===== config.mk =====
export PLATFORM = asap7
export DESIGN_NAME = ps2_key_decoder_flat
export DESIGN_NICKNAME = d
export VERILOG_FILES = /design/src/rtl/ps2_key_decoder_if.sv /design/src/rtl/ps2_key_decoder.sv /design/src/flat_wrapper.sv
export SDC_FILE = /design/constraint.sdc
export NUM_CORES = 1
export LEC_CHECK = 0
export BUFFER_PORTS_ARGS = -buffer_cell BUFx4_ASAP7_75t_R
export CORE_ASPECT_RATIO = 0.6
export CORE_UTILIZATION = 37
export CORNER = BC
export CTS_CLUSTER_SIZE = 16
export DETAILED_ROUTE_END_ITERATION = 10
export PLACE_DENSITY = 0.54
export SKIP_LAST_GASP = 1
export SLEW_MARGIN = 20
export SYNTH_ARGS = -nofsm -noshare
export SYNTH_HDL_FRONTEND = slang
export SYNTH_SLANG_ARGS = --single-unit

===== constraint.sdc =====
# times in ps, capacitances in fF
create_clock -name CLOCK_50 -period 520 [get_ports CLOCK_50]
set_input_delay 52 -clock CLOCK_50 [delete_from_list [all_inputs] [get_ports CLOCK_50]]
set_output_delay 52 -clock CLOCK_50 [all_outputs]
set_load 2 [all_outputs]

===== src/rtl/ps2_key_decoder_if.sv =====
// Key-code bundle produced by ps2_key_decoder and consumed by directions.
// Codes 0..15 are single-cycle events; anything else means no event.
interface ps2_key_decoder_if;
    logic [4:0] KEY_PRESSED;
    logic       key_valid;
    logic       rx_error;

    modport master (
        output KEY_PRESSED,
        output key_valid,
        output rx_error
    );

    modport slave (
        input KEY_PRESSED,
        input key_valid,
        input rx_error
    );
endinterface


===== src/rtl/ps2_key_decoder.sv =====
// PS/2 keyboard receiver that maps four players' movement make codes
// onto 5-bit key-code pulses in the CLOCK_50 domain.
module ps2_key_decoder #(
    parameter int         FILTER    = 8,
    parameter int         TIMEOUT   = 10000,
    parameter logic [4:0] IDLE_CODE = 5'd31
) (
    input  logic CLOCK_50,
    input  logic resetn,
    input  logic PS2_CLK,
    input  logic PS2_DAT,
    ps2_key_decoder_if.master key
);

    localparam int FW = $clog2(FILTER + 1);
    localparam int TW = $clog2(TIMEOUT + 1);

    typedef enum logic [1:0] {
        BASE,
        EXT,
        BRK,
        EXT_BRK
    } state_t;

    logic          clk_s1, clk_s2;
    logic          dat_s1, dat_s2;
    logic [FW-1:0] fcnt;
    logic          clk_f, clk_f_d;
    logic          fall_q;

    logic [3:0]    bit_cnt;
    logic [7:0]    shreg;
    logic          par;
    logic [TW-1:0] tcnt;
    logic          byte_stb;
    logic          err_stb;

    state_t        state, state_d;
    logic [4:0]    code_d;
    logic          hit_d;
    logic [5:0]    lut;
    logic [4:0]    key_q;
    logic          valid_q;
    logic          err_q;

    function automatic logic [5:0] plain_lut(input logic [7:0] b);
        case (b)
            8'h1D:   return {1'b1, 5'd0};
            8'h1B:   return {1'b1, 5'd1};
            8'h1C:   return {1'b1, 5'd2};
            8'h23:   return {1'b1, 5'd3};
            8'h43:   return {1'b1, 5'd8};
            8'h42:   return {1'b1, 5'd9};
            8'h3B:   return {1'b1, 5'd10};
            8'h4B:   return {1'b1, 5'd11};
            8'h75:   return {1'b1, 5'd12};
            8'h73:   return {1'b1, 5'd13};
            8'h6B:   return {1'b1, 5'd14};
            8'h74:   return {1'b1, 5'd15};
            default: return {1'b0, 5'd0};
        endcase
    endfunction

    function automatic logic [5:0] ext_lut(input logic [7:0] b);
        case (b)
            8'h75:   return {1'b1, 5'd4};
            8'h72:   return {1'b1, 5'd5};
            8'h6B:   return {1'b1, 5'd6};
            8'h74:   return {1'b1, 5'd7};
            default: return {1'b0, 5'd0};
        endcase
    endfunction

    always_ff @(posedge CLOCK_50 or negedge resetn) begin
        if (!resetn) begin
            clk_s1 <= 1'b1;
            clk_s2 <= 1'b1;
            dat_s1 <= 1'b1;
            dat_s2 <= 1'b1;
        end else begin
            clk_s1 <= PS2_CLK;
            clk_s2 <= clk_s1;
            dat_s1 <= PS2_DAT;
            dat_s2 <= dat_s1;
        end
    end

    // Filtered clock only follows after FILTER equal samples in a row
    always_ff @(posedge CLOCK_50 or negedge resetn) begin
        if (!resetn) begin
            fcnt    <= '0;
            clk_f   <= 1'b1;
            clk_f_d <= 1'b1;
            fall_q  <= 1'b0;
        end else begin
            if (clk_s2 == clk_f) begin
                fcnt <= '0;
            end else if (fcnt == FW'(FILTER - 1)) begin
                clk_f <= clk_s2;
                fcnt  <= '0;
            end else begin
                fcnt <= fcnt + 1'b1;
            end
            clk_f_d <= clk_f;
            fall_q  <= clk_f_d & ~clk_f;
        end
    end

    always_ff @(posedge CLOCK_50 or negedge resetn) begin
        if (!resetn) begin
            bit_cnt  <= 4'd0;
            shreg    <= 8'd0;
            par      <= 1'b0;
            tcnt     <= '0;
            byte_stb <= 1'b0;
            err_stb  <= 1'b0;
        end else begin
            byte_stb <= 1'b0;
            err_stb  <= 1'b0;
            if (fall_q) begin
                tcnt <= '0;
                if (bit_cnt == 4'd0) begin
                    if (!dat_s2) bit_cnt <= 4'd1;
                end else if (bit_cnt <= 4'd8) begin
                    shreg   <= {dat_s2, shreg[7:1]};
                    bit_cnt <= bit_cnt + 4'd1;
                end else if (bit_cnt == 4'd9) begin
                    par     <= dat_s2;
                    bit_cnt <= 4'd10;
                end else begin
                    bit_cnt <= 4'd0;
                    // odd parity: data plus parity carry an odd number of ones
                    if (dat_s2 && (^shreg ^ par)) byte_stb <= 1'b1;
                    else                          err_stb  <= 1'b1;
                end
            end else if (bit_cnt != 4'd0) begin
                if (tcnt == TW'(TIMEOUT - 1)) begin
                    tcnt    <= '0;
                    bit_cnt <= 4'd0;
                    err_stb <= 1'b1;
                end else begin
                    tcnt <= tcnt + 1'b1;
                end
            end else begin
                tcnt <= '0;
            end
        end
    end

    always_ff @(posedge CLOCK_50 or negedge resetn) begin
        if (!resetn) begin
            state   <= BASE;
            key_q   <= IDLE_CODE;
            valid_q <= 1'b0;
            err_q   <= 1'b0;
        end else begin
            state   <= state_d;
            key_q   <= code_d;
            valid_q <= hit_d;
            err_q   <= err_stb;
        end
    end

    always_comb begin
        state_d = state;
        code_d  = IDLE_CODE;
        hit_d   = 1'b0;
        lut     = 6'd0;
        if (err_stb) begin
            state_d = BASE;
        end else if (byte_stb) begin
            unique case (state)
                BASE: begin
                    if (shreg == 8'hE0) begin
                        state_d = EXT;
                    end else if (shreg == 8'hF0) begin
                        state_d = BRK;
                    end else begin
                        lut = plain_lut(shreg);
                    end
                end
                EXT: begin
                    if (shreg == 8'hF0) begin
                        state_d = EXT_BRK;
                    end else if (shreg != 8'hE0) begin
                        lut     = ext_lut(shreg);
                        state_d = BASE;
                    end
                end
                default: state_d = BASE;
            endcase
            if (lut[5]) begin
                hit_d  = 1'b1;
                code_d = lut[4:0];
            end
        end
    end

    assign key.KEY_PRESSED = key_q;
    assign key.key_valid   = valid_q;
    assign key.rx_error    = err_q;

endmodule


===== src/flat_wrapper.sv =====
// flat-port wrapper written by rule: the top's interface ports become plain ports
module ps2_key_decoder_flat 
#(
    parameter int         FILTER    = 8,
    parameter int         TIMEOUT   = 10000,
    parameter logic [4:0] IDLE_CODE = 5'd31
)
  (CLOCK_50, resetn, PS2_CLK, PS2_DAT, key_KEY_PRESSED, key_key_valid, key_rx_error);
  ps2_key_decoder_if key_i ();
  input  logic CLOCK_50;
  input  logic resetn;
  input  logic PS2_CLK;
  input  logic PS2_DAT;
  output wire logic [$bits(key_i.KEY_PRESSED)-1:0] key_KEY_PRESSED;
  output wire logic [$bits(key_i.key_valid)-1:0] key_key_valid;
  output wire logic [$bits(key_i.rx_error)-1:0] key_rx_error;
  assign key_KEY_PRESSED = key_i.KEY_PRESSED;
  assign key_key_valid = key_i.key_valid;
  assign key_rx_error = key_i.rx_error;
  ps2_key_decoder #(.FILTER(FILTER), .TIMEOUT(TIMEOUT), .IDLE_CODE(IDLE_CODE)) u_core (.CLOCK_50(CLOCK_50), .resetn(resetn), .PS2_CLK(PS2_CLK), .PS2_DAT(PS2_DAT), .key(key_i));
endmodule

=== Word-level counts from Yosys, hierarchy flattened ===
Cells that the tools add are included.

* $add $sub $neg: 3
* Order comparisons: 1
* Equal/unequal tests: 24
* Muxes and demuxes: 46
* Bitwise gates (word level): 6
* Reductions and logical operators: 13

{| class="wikitable"
|+ Operators with widths
! kind !! number
|-
| one-hot mux 6 bit (12 select lines) || 1
|-
| == test 8 x 7 -> 1 bit (second input constant) || 8
|-
| two-way mux 14 bit || 3
|-
| two-way mux 4 bit || 9
|-
| two-way mux 6 bit || 6
|-
| == test 8 x 5 -> 1 bit (second input constant) || 3
|-
| one-hot mux 6 bit (4 select lines) || 1
|-
| == test 8 x 6 -> 1 bit (second input constant) || 2
|-
| == test 8 bit (second input constant) || 2
|-
| two-way mux 1 bit || 15
|-
| two-way mux 5 bit || 3
|-
| adder 14 x 1 -> 14 bit (second input constant) || 1
|-
| == test 14 bit (second input constant) || 1
|-
| two-way mux 2 bit || 6
|-
| one-hot mux 6 bit (2 select lines) || 1
|-
| AND reduction 3 bit || 3
|-
| adder 4 x 1 -> 4 bit (second input constant) || 2
|-
| != test 4 x 1 -> 1 bit (second input constant) || 2
|-
| != test 8 bit (second input constant) || 1
|-
| XOR reduction 8 bit || 1
|-
| nonzero test 2 bit || 3
|-
| == test 4 x 3 -> 1 bit (second input constant) || 1
|-
| == test 4 bit (second input constant) || 1
|-
| less-or-equal comparator 4 bit (second input constant) || 1
|-
| other kinds (13) || 16
|}

* Register bits: 49
* Output and inout port bits: 7
* Logic and storage cells: 111

=== Logic depth before layout (Yosys ltp) ===
Gate-level depths: netlist of the first run.

* Depth after elaboration: 10
* Mapped depth: 7

=== Least setup slack after synthesis of the first run ===
OpenSTA, ideal clock, no wires.

* Path type: register -> register
* Start point: reg u_core.tcnt[0]
* End point: reg u_core.tcnt[12]
* Setup time: 14.8 ps
* Arrival: 219.2 ps
* Data required time: 505.2 ps
* Setup slack: 286.0 ps
* Stages on the path, launching flop included: 7
* Path buffers: 0
* Period minus slack after synthesis: 234.0 ps
* Path through: DFFASRHQNx1 OR5x1 OR3x2 OR3x2 OR2x6 XOR2x2 AND3x2

* Longest elaborated chain between the ends: 4
* Elaborated cells between the ends (all ways): 5
* Classes of those cells: add/sub: 1; eq/ne: 1; mux: 3

{| class="wikitable"
|+ RTL lines
! item !! RTL line !! RTL
|-
| from (decl) || ps2_key_decoder.sv:34 || <nowiki>logic [TW-1:0] tcnt;</nowiki>
|-
| from (signal assigned) || ps2_key_decoder.sv:142 || <nowiki>tcnt <= tcnt + 1'b1;</nowiki>
|-
| adder 14 x 1 -> 14 bit or == test 14 bit (tied branches) || ps2_key_decoder.sv:142, ps2_key_decoder.sv:137 ||
|-
| two-way mux 14 bit (*) || ps2_key_decoder.sv:137 || <nowiki>if (tcnt == TW'(TIMEOUT - 1)) begin</nowiki>
|-
| two-way mux 14 bit (*) || ps2_key_decoder.sv:136 || <nowiki>end else if (bit_cnt != 4'd0) begin</nowiki>
|-
| two-way mux 14 bit (*) || ps2_key_decoder.sv:120 || <nowiki>if (fall_q) begin</nowiki>
|}

Every way passes the cells marked *; elsewhere a longest branch is shown, timed or not.
A chain may end at the register's enable or synchronous reset.

=== Final worst setup path of the first run ===
Same ends and word-level chain as after synthesis.

==> summary.txt, run 1 <==
Worst setup path
  • Setup CP Type: register to register
  • Worst setup SP type: register
  • R2R Setup Slk: roughly 270 ps
  • WP data arrival: approximately 280 ps
  • CP Capture Type: register
  • Slowest-stage cell, CP: DFFASRHQNx1
  • Worst Path Max Fanout: 6
  • Worst Setup SP: u_core.tcnt[0]
  • WP data required: 551 ps
  • Slowest Stage Delay on Critical Path: approximately 60 ps
  • CP bufs+invs: 0
  • CP dominant cell by count: OR3x2
  • Worst-path cell chain: OR5x1 -> OR3x2 -> OR3x2 -> OR2x6 -> XOR2x2 -> AND3x2
  • Crit-path leading delay family: simple AND/OR/NAND/NOR gates
  • Reg2reg start: u_core.tcnt[0]

Clocking
  • Worst skew pair latency: 44 ps
  • Root buf cell: BUFx4
  • Hold Buf Count CTS: 0
  • Maximum root-to-sink buffer count: 2
  • CTS H-tree depth: 2
  • Setup bufs post-CTS: 0
  • Post-CTS resize count: 0
  • CTS tree: done
  • Cts bufs inserted: 5
  • CTS Sinks: between 40 and 50
  • Clock-pin slew on the worst setup and hold paths: between 20 and 25 ps

Layout
  • Fill cells: 511
  • Layout Cells excl Fill: about 370
  • Syn-to-layout area delta: 13.01%
  • Layout cell share with drive strength beyond 1: 22.96%
  • Final Net Count: between 300 and 400
  • Final Util: 43.60%
  • Antenna Cells: 0

Synth
  • Dominant synthesized flop cell: DFFASRHQNx1
  • Asr flop ratio synth: 100.0%
  • Synthesized area: 38.11 um^2
  • Seq/Total Area, Yosys: 48.74%
  • Ys Warns: 1
  • Post-synth top area share: 48.74%
  • Netlist cell types: 36
  • Ranking of synthesized cells by area: DFFASRHQNx1 (49%), AND3x1 (5.5%), NAND2x1 (4.4%), INVx1 (3.7%), XNOR2x2 (3.4%)
  • Commonest cells post-synth: DFFASRHQNx1 (49), INVx1 (32), AND3x1 (24)
  • Synthesized netlist cell count: 259
  • Count leader, synth: DFFASRHQNx1
  • Dominant cell type by area after synthesis: DFFASRHQNx1
  • Avg Inst Size Synth: 0.1472 um^2
  • Synth Register Bits: a little under 50

STA
  • Final setup fails: 0
  • RSZ-0062 raised after global routing: false
  • Worst Hold Margin: between 9 and 10 ps
  • Final worst-path cycle share: 47.21%
  • Worst Skew: approximately 3.5 ps
  • Final Hold Vio Count: 0
  • Worst Tran Pin Value: around 120 ps
  • Pins over their slew limit: 0
  • Post-Route Setup TNS: 0 ps
  • Rel. slew slack: 61.65%
  • Max Freq: 4.074 GHz
  • Post-route minimum period: 245.5 ps

Die
  • Initial Utilization: between 30% and 40%
  • Die area: 148.9 um^2
  • Row count: 28
  • Core area: roughly 99 um^2
  • Die H: roughly 9.9 um
  • Top Ports: 11
  • Die width: roughly 15 um

Status
  • Status: finished, final reports clean

Global route
  • Total Routing Usage GR: 5.210%
  • First-pass GRT wire length: 1012 um
  • Pin count of the biggest net entering global routing: 50
  • Total grt overflow: 0
  • Vias in the first global route: 2062

Power
  • VDD IR-drop max: approximately 2.2 mV
  • Total Power: roughly 480 uW
  • Leakage Power: around 21 nW
  • Cell area power density: 11250 mW/mm^2

Detailed routing
  • Routed Wire Length: 603 um
  • DR vias: around 2500
  • Routed Antenna Nets: 0
  • Drt pass-1 iters: 4
  • Avg WL per Cell: 1.612 um
  • Via density: roughly 6.6
  • Detailed-route DRC error count: 0
  • DRT iter0 DRCs: 94

Min path
  • Worst min path class: primary input to register
  • Min-delay src: PS2_DAT

Place
  • Cells after DPL: 366
  • IO buf count: 10
  • RePlAce Congestion: 0.5400
  • HPWL Detailed: 436.7 um

Run
  • Max-Cap Viols: 0
==> stage by stage <==
step                area, um^2  setup slack (ps)
detailed placement       42.33             279.4
floorplan                40.21             286.0
global placement         42.33             281.2
finish                   43.07             274.5
CTS                      43.07             275.3
global route             43.07             269.6
==> worst reg2reg max path: cells and delay by family (launching register included) <==
kind / cells / stage delay [ps]
DFF: 1 / 59
and+or+nand+nor: 5 / 149
xor gates and xnor gates: 1 / 24
==> placed cells by master (no fill, tap or decap), drive strengths merged, types with 8 or more instances in the layout <==
cell,count
DFFASRHQN,49
TIEHI,49
INV,35
AND3,26
NAND2,19
BUF,17
OR3,17
AO21,13
AND4,12
OA21,10
AND2,8
OAI21,8
NOR2,8
XNOR2,8
OR4,8
==> logic make-up (layout without fill, tap and decap cells) <==
family | count (synthesis) | after routing | share of synthesized area [%]
flops | 49 | 49 | 48.74
xor+xnor | 13 | 13 | 5.471
simple gates | 108 | 108 | 26.74
other cells | 1 | 49 | 0.1148
compound gates | 47 | 47 | 13.54
buf+inv | 41 | 52 | 5.394
==> layer usage <==
layer | track usage (%) | wire length (um)
M2 | 15.26 | 311
M3 | 7.504 | 242
M4 | 2.046 | 41
M5 | 1.067 | 7
M6 | 0 | 0
M7 | 0 | 0
==> power by group <==
| group | switching, mW | leakage, nW | total, mW | internal, mW |
|---|---|---|---|---|
| Clock | 0.0450 | 0.533 | 0.0743 | 0.0293 |
| Sequential | 0.0462 | 5.32 | 0.183 | 0.137 |
| Combinational | 0.105 | 15.4 | 0.227 | 0.122 |
| Total | 0.196 | 21.3 | 0.484 | 0.288 |
==> worst paths after layout <==
check / to / cells after the start
setup / recovery: u_core.tcnt[12] / 6
max in group asynchronous: u_core.key.KEY_PRESSED[3] / 1
hold / removal: u_core.dat_s1 / 1
hold reg to reg: u_core.dat_s2 / 1
setup reg to reg: u_core.tcnt[12] / 6
min in group asynchronous: u_core.fall_q / 1
==> cell type report <==
cell class | instances | area, um^2 | area share (%)
clock buffers | 7 | 0.6561 | 1.523
well taps | 56 | 1.633 | 3.791
multi-input cells | 168 | 17.44 | 40.49
tie cells | 49 | 2.143 | 4.976
repair buffers | 10 | 1.021 | 2.370
clock inverters | 1 | 0.08748 | 0.2031
inverters | 34 | 1.516 | 3.521
flip-flops and latches | 49 | 18.57 | 43.13
==> registers in the layout, summed over array words and instances, names as in the netlist, 2 cells and up <==
name	cells
u_core.shreg	8
u_core.fcnt	4
u_core.tcnt	14
u_core.key.KEY_PRESSED	5
u_core.bit_cnt	4
u_core.state	2
No activity file was read; power rests on OpenSTA's default activity.
==> inputs of run 2 (changes only) <==
Settings changed: ABC_AREA set to 1, PLACE_DENSITY 0.54 to 0.53.
Clock period 520 ps to 240 ps, I/O delays scaled along.
==> run 2 against run 1 <==
Via count up 3.8%. Utilization shrank 0.49 points. Clock-buffer cell count did not move. Maximum frequency increased by 14%. Largest cell class is now multi-input gates. Highest routed layer unchanged.
==> summary.txt, run 2 <==
Die
  • Die width: 15.68 um (was 15.10 um)
  • Row count: 30 (was 28)
  • Top Ports: 11 (unchanged)
  • Initial Utilization: 37.67% (was 38.58%)
  • Die area: 160.0 um^2 (was 148.9 um^2)
  • Core area: 110.2 um^2 (was 98.79 um^2)
  • Die H: 10.21 um (was 9.861 um)

Place
  • Placement-stage cell area: 46.09 um^2 (was 42.33 um^2)
  • DP Worst Slack: 27.45 ps (was 279.4 ps)
  • HPWL Detailed: 474.3 um (was 436.7 um)
  • RePlAce Congestion: 0.5390 (was 0.5400)
  • IO buf count: 10 (unchanged)

Global route
  • Vias in the first global route: 2238 (was 2062)
  • Total grt overflow: 0 (unchanged)
  • First-pass GRT wire length: 1035 um (was 1012 um)
  • Total Routing Usage GR: 5.062% (was 5.210%)
  • Pin count of the biggest net entering global routing: 50 (unchanged)

Detailed routing
  • DRT iter0 DRCs: 49 (was 94)
  • DR vias: 2542 (was 2450)
  • Detailed-route DRC error count: 0 (unchanged)
  • Via density: 5.830 (was 6.551)
  • Routed Wire Length: 619 um (was 603 um)
  • Avg WL per Cell: 1.420 um (was 1.612 um)
  • Drt pass-1 iters: 3 (was 4)
  • Routed Antenna Nets: 0 (unchanged)

Synth
  • Synthesized netlist cell count: 308 (was 259)
  • Count leader, synth: INVx1 (was DFFASRHQNx1)
  • Dominant synthesized flop cell: DFFASRHQNx1 (unchanged)
  • Netlist cell types: 26 (was 36)
  • Ranking of synthesized cells by area: DFFASRHQNx1 (45%), NAND2x1 (9.3%), NOR2x1 (8.6%), INVx1 (5.6%), AOI21x1 (5.1%) (was DFFASRHQNx1 (49%), AND3x1 (5.5%), NAND2x1 (4.4%), INVx1 (3.7%), XNOR2x2 (3.4%))
  • Post-synth top area share: 44.73% (was 48.74%)
  • Synth Register Bits: 49 (unchanged)
  • Synthesized area: 41.52 um^2 (was 38.11 um^2)
  • Dominant cell type by area after synthesis: DFFASRHQNx1 (unchanged)
  • Avg Inst Size Synth: 0.1348 um^2 (was 0.1472 um^2)
  • Asr flop ratio synth: 100.0% (unchanged)
  • Seq/Total Area, Yosys: 44.73% (was 48.74%)
  • Ys Warns: 1 (unchanged)
  • Commonest cells post-synth: INVx1 (53), DFFASRHQNx1 (49), NAND2x1 (44) (was DFFASRHQNx1 (49), INVx1 (32), AND3x1 (24))

Worst setup path
  • Worst Setup SP: u_core.shreg[3] (was u_core.tcnt[0])
  • Worst setup SP type: register (unchanged)
  • Slowest Stage Delay on Critical Path: 65 ps (was 59 ps)
  • WP data required: 270 ps (was 551 ps)
  • Worst-path cell chain: INVx1 -> NAND3x1 -> NOR2x1 -> AOI21x1 -> NAND2x1 -> OAI21x1 -> AOI21x1 -> NAND2x1 (was OR5x1 -> OR3x2 -> OR3x2 -> OR2x6 -> XOR2x2 -> AND3x2)
  • Reg2reg start: u_core.shreg[3] (was u_core.tcnt[0])
  • Crit-path leading delay family: flip-flops (was simple AND/OR/NAND/NOR gates)
  • WP data arrival: 246 ps (was 276 ps)
  • Slowest-stage cell, CP: DFFASRHQNx1 (unchanged)
  • Setup CP Type: register to register (unchanged)
  • CP Capture Type: register (unchanged)
  • CP bufs+invs: 1 (was 0)
  • Worst Path Max Fanout: 7 (was 6)

Clocking
  • Cts bufs inserted: 5 (unchanged)
  • Clock-pin slew on the worst setup and hold paths: 21 ps (was 22 ps)
  • CTS H-tree depth: 2 (unchanged)
  • Maximum root-to-sink buffer count: 2 (unchanged)
  • Worst skew pair latency: 44 ps (about the same)
  • Post-CTS resize count: 0 (unchanged)
  • Setup bufs post-CTS: 0 (unchanged)
  • CTS tree: done (unchanged)
  • Root buf cell: BUFx4 (unchanged)
  • Hold Buf Count CTS: 5 (was 0)
  • CTS Sinks: 49 (unchanged)

Layout
  • Fill cells: 591 (was 511)
  • Largest register FFs: 14 (unchanged)
  • Commonest cells after routing, fill and taps aside: INVx1 (53), DFFASRHQNx1 (49), TIEHIx1 (49) (was DFFASRHQNx1 (49), TIEHIx1 (49), INVx1 (32))
  • Register Area: 18.57 um^2 (unchanged)
  • Largest Register: u_core.tcnt (unchanged)
  • Syn-to-layout area delta: 14.43% (was 13.01%)
  • Leading cell type in the layout, fill and taps excluded: INVx1
  • Final Net Count: 379 (was 321)
  • Area of the multi-input gates: 19.79 um^2 (was 17.44 um^2)
  • Antenna Cells: 0 (unchanged)
  • Layout cell share with drive strength beyond 1: 15.43% (was 22.96%)
  • Design area: 47.52 um^2 (was 43.07 um^2)

STA
  • Max Freq: 4.639 GHz (was 4.074 GHz)
  • Final Hold Vio Count: 0 (unchanged)
  • Worst Skew: 3.022 ps (was 3.531 ps)
  • RSZ-0062 raised after global routing: false (unchanged)
  • Worst Tran Pin Value: 107.5 ps (was 122.7 ps)
  • Final worst-path cycle share: 89.82% (was 47.21%)
  • Post-Route Setup TNS: 0 ps (unchanged)
  • Final worst slack: 24.43 ps (was 274.5 ps)
  • Final setup fails: 0 (unchanged)
  • Pins over their slew limit: 0 (unchanged)
  • Post-route minimum period: 215.6 ps (was 245.5 ps)
  • Rel. slew slack: 66.40% (was 61.65%)
  • Worst Hold Margin: 1.032 ps (was 9.657 ps)

Status
  • Status: finished, final reports clean (unchanged)

Power
  • Total Power: 892.0 uW (was 484.4 uW)
  • VDD IR-drop max: 5.567 mV (was 2.151 mV)
  • Cell area power density: 18770 mW/mm^2 (was 11250 mW/mm^2)
  • Leakage Power: 23.30 nW (was 21.27 nW)

Min path
  • Worst min path class: primary input to async pin (was primary input to register)

Run
  • Max-Cap Viols: 0 (unchanged)
run 2: changes by cell type after synthesis, moves of 5 or more:
cell / before / now
NOR2x1: 8 / 41
NAND2x1: 19 / 44
INVx1: 32 / 53
AOI21x1: 3 / 18
OR3x1: 13 / 0
AND4x1: 11 / 2
NAND3x1: 1 / 9
XNOR2x2: 8 / 0
AND3x1: 24 / 18
OA211x2: 6 / 0
OA21x2: 10 / 5
OAI21x1: 8 / 13
run 2: worst paths after layout:
kind / end / slack, ps / cells after the start
max: u_core.key.KEY_PRESSED[1] / 24 / 8
min: u_core.shreg[1] / 1 / 2
max in group asynchronous: u_core.key.KEY_PRESSED[4] / 181 / 2
min in group CLOCK_50: u_core.clk_s1 / 6 / 3
min reg2reg: u_core.dat_s2 / 31 / 1
max reg2reg: u_core.key.KEY_PRESSED[1] / 24 / 8
run 2: cells by family after synthesis:
kind of cell | count (synthesis) | share of synthesized area (%)
compound gates | 51 | 13.38
xor+xnor | 6 | 2.317
buf+inv | 63 | 7.514
flops | 49 | 44.73
other cells | 1 | 0.1053
simple gates | 138 | 31.95
run 2: cell type report:
cell class              count  area share, %
clock inverters             1         0.1841
clock buffers               7          2.056
multi-input cells         195          41.64
tie cells                  49          4.511
well taps                  60          3.682
inverters                  57          5.370
repair buffers             18          3.467
flip-flops and latches     49          39.09
run 2: per-stage QoR:
| stage | instances | util (%) |
|---|---|---|
| after global placement | 423 | 41.81 |
| after global routing | 436 | 43.11 |
| after floorplan | 356 | - |
| after detailed placement | 423 | 41.81 |
| after CTS | 436 | 43.11 |
| final | 436 | 43.11 |
run 2: worst register-to-register path: stages (launching register included):
cell	delay, ps
DFFASRHQNx1	65
INVx1	17
NAND3x1	21
NOR2x1	15
AOI21x1	16
NAND2x1	13
OAI21x1	15
AOI21x1	23
NAND2x1	16
run 2: metal layers:
| layer | global-route usage [%] | vias up | wire (um) | share of wire [%] |
|---|---|---|---|---|
| M7 | 0 | - | 0 | 0 |
| M6 | 0 | 0 | 0 | 0 |
| M5 | 1.243 | 0 | 9 | 1.5 |
| M4 | 1.844 | 10 | 40 | 6.5 |
| M3 | 7.588 | 78 | 242 | 39 |
| M2 | 14.32 | 1415 | 327 | 53 |
| M1 | - | 1039 | - | - |
run 2: power by group:
group	total (mW)	leakage, nW	internal (mW)	switching [mW]
Sequential	0.315	5.17	0.261	0.0538
Combinational	0.366	17.2	0.146	0.221
Clock	0.210	0.902	0.109	0.102
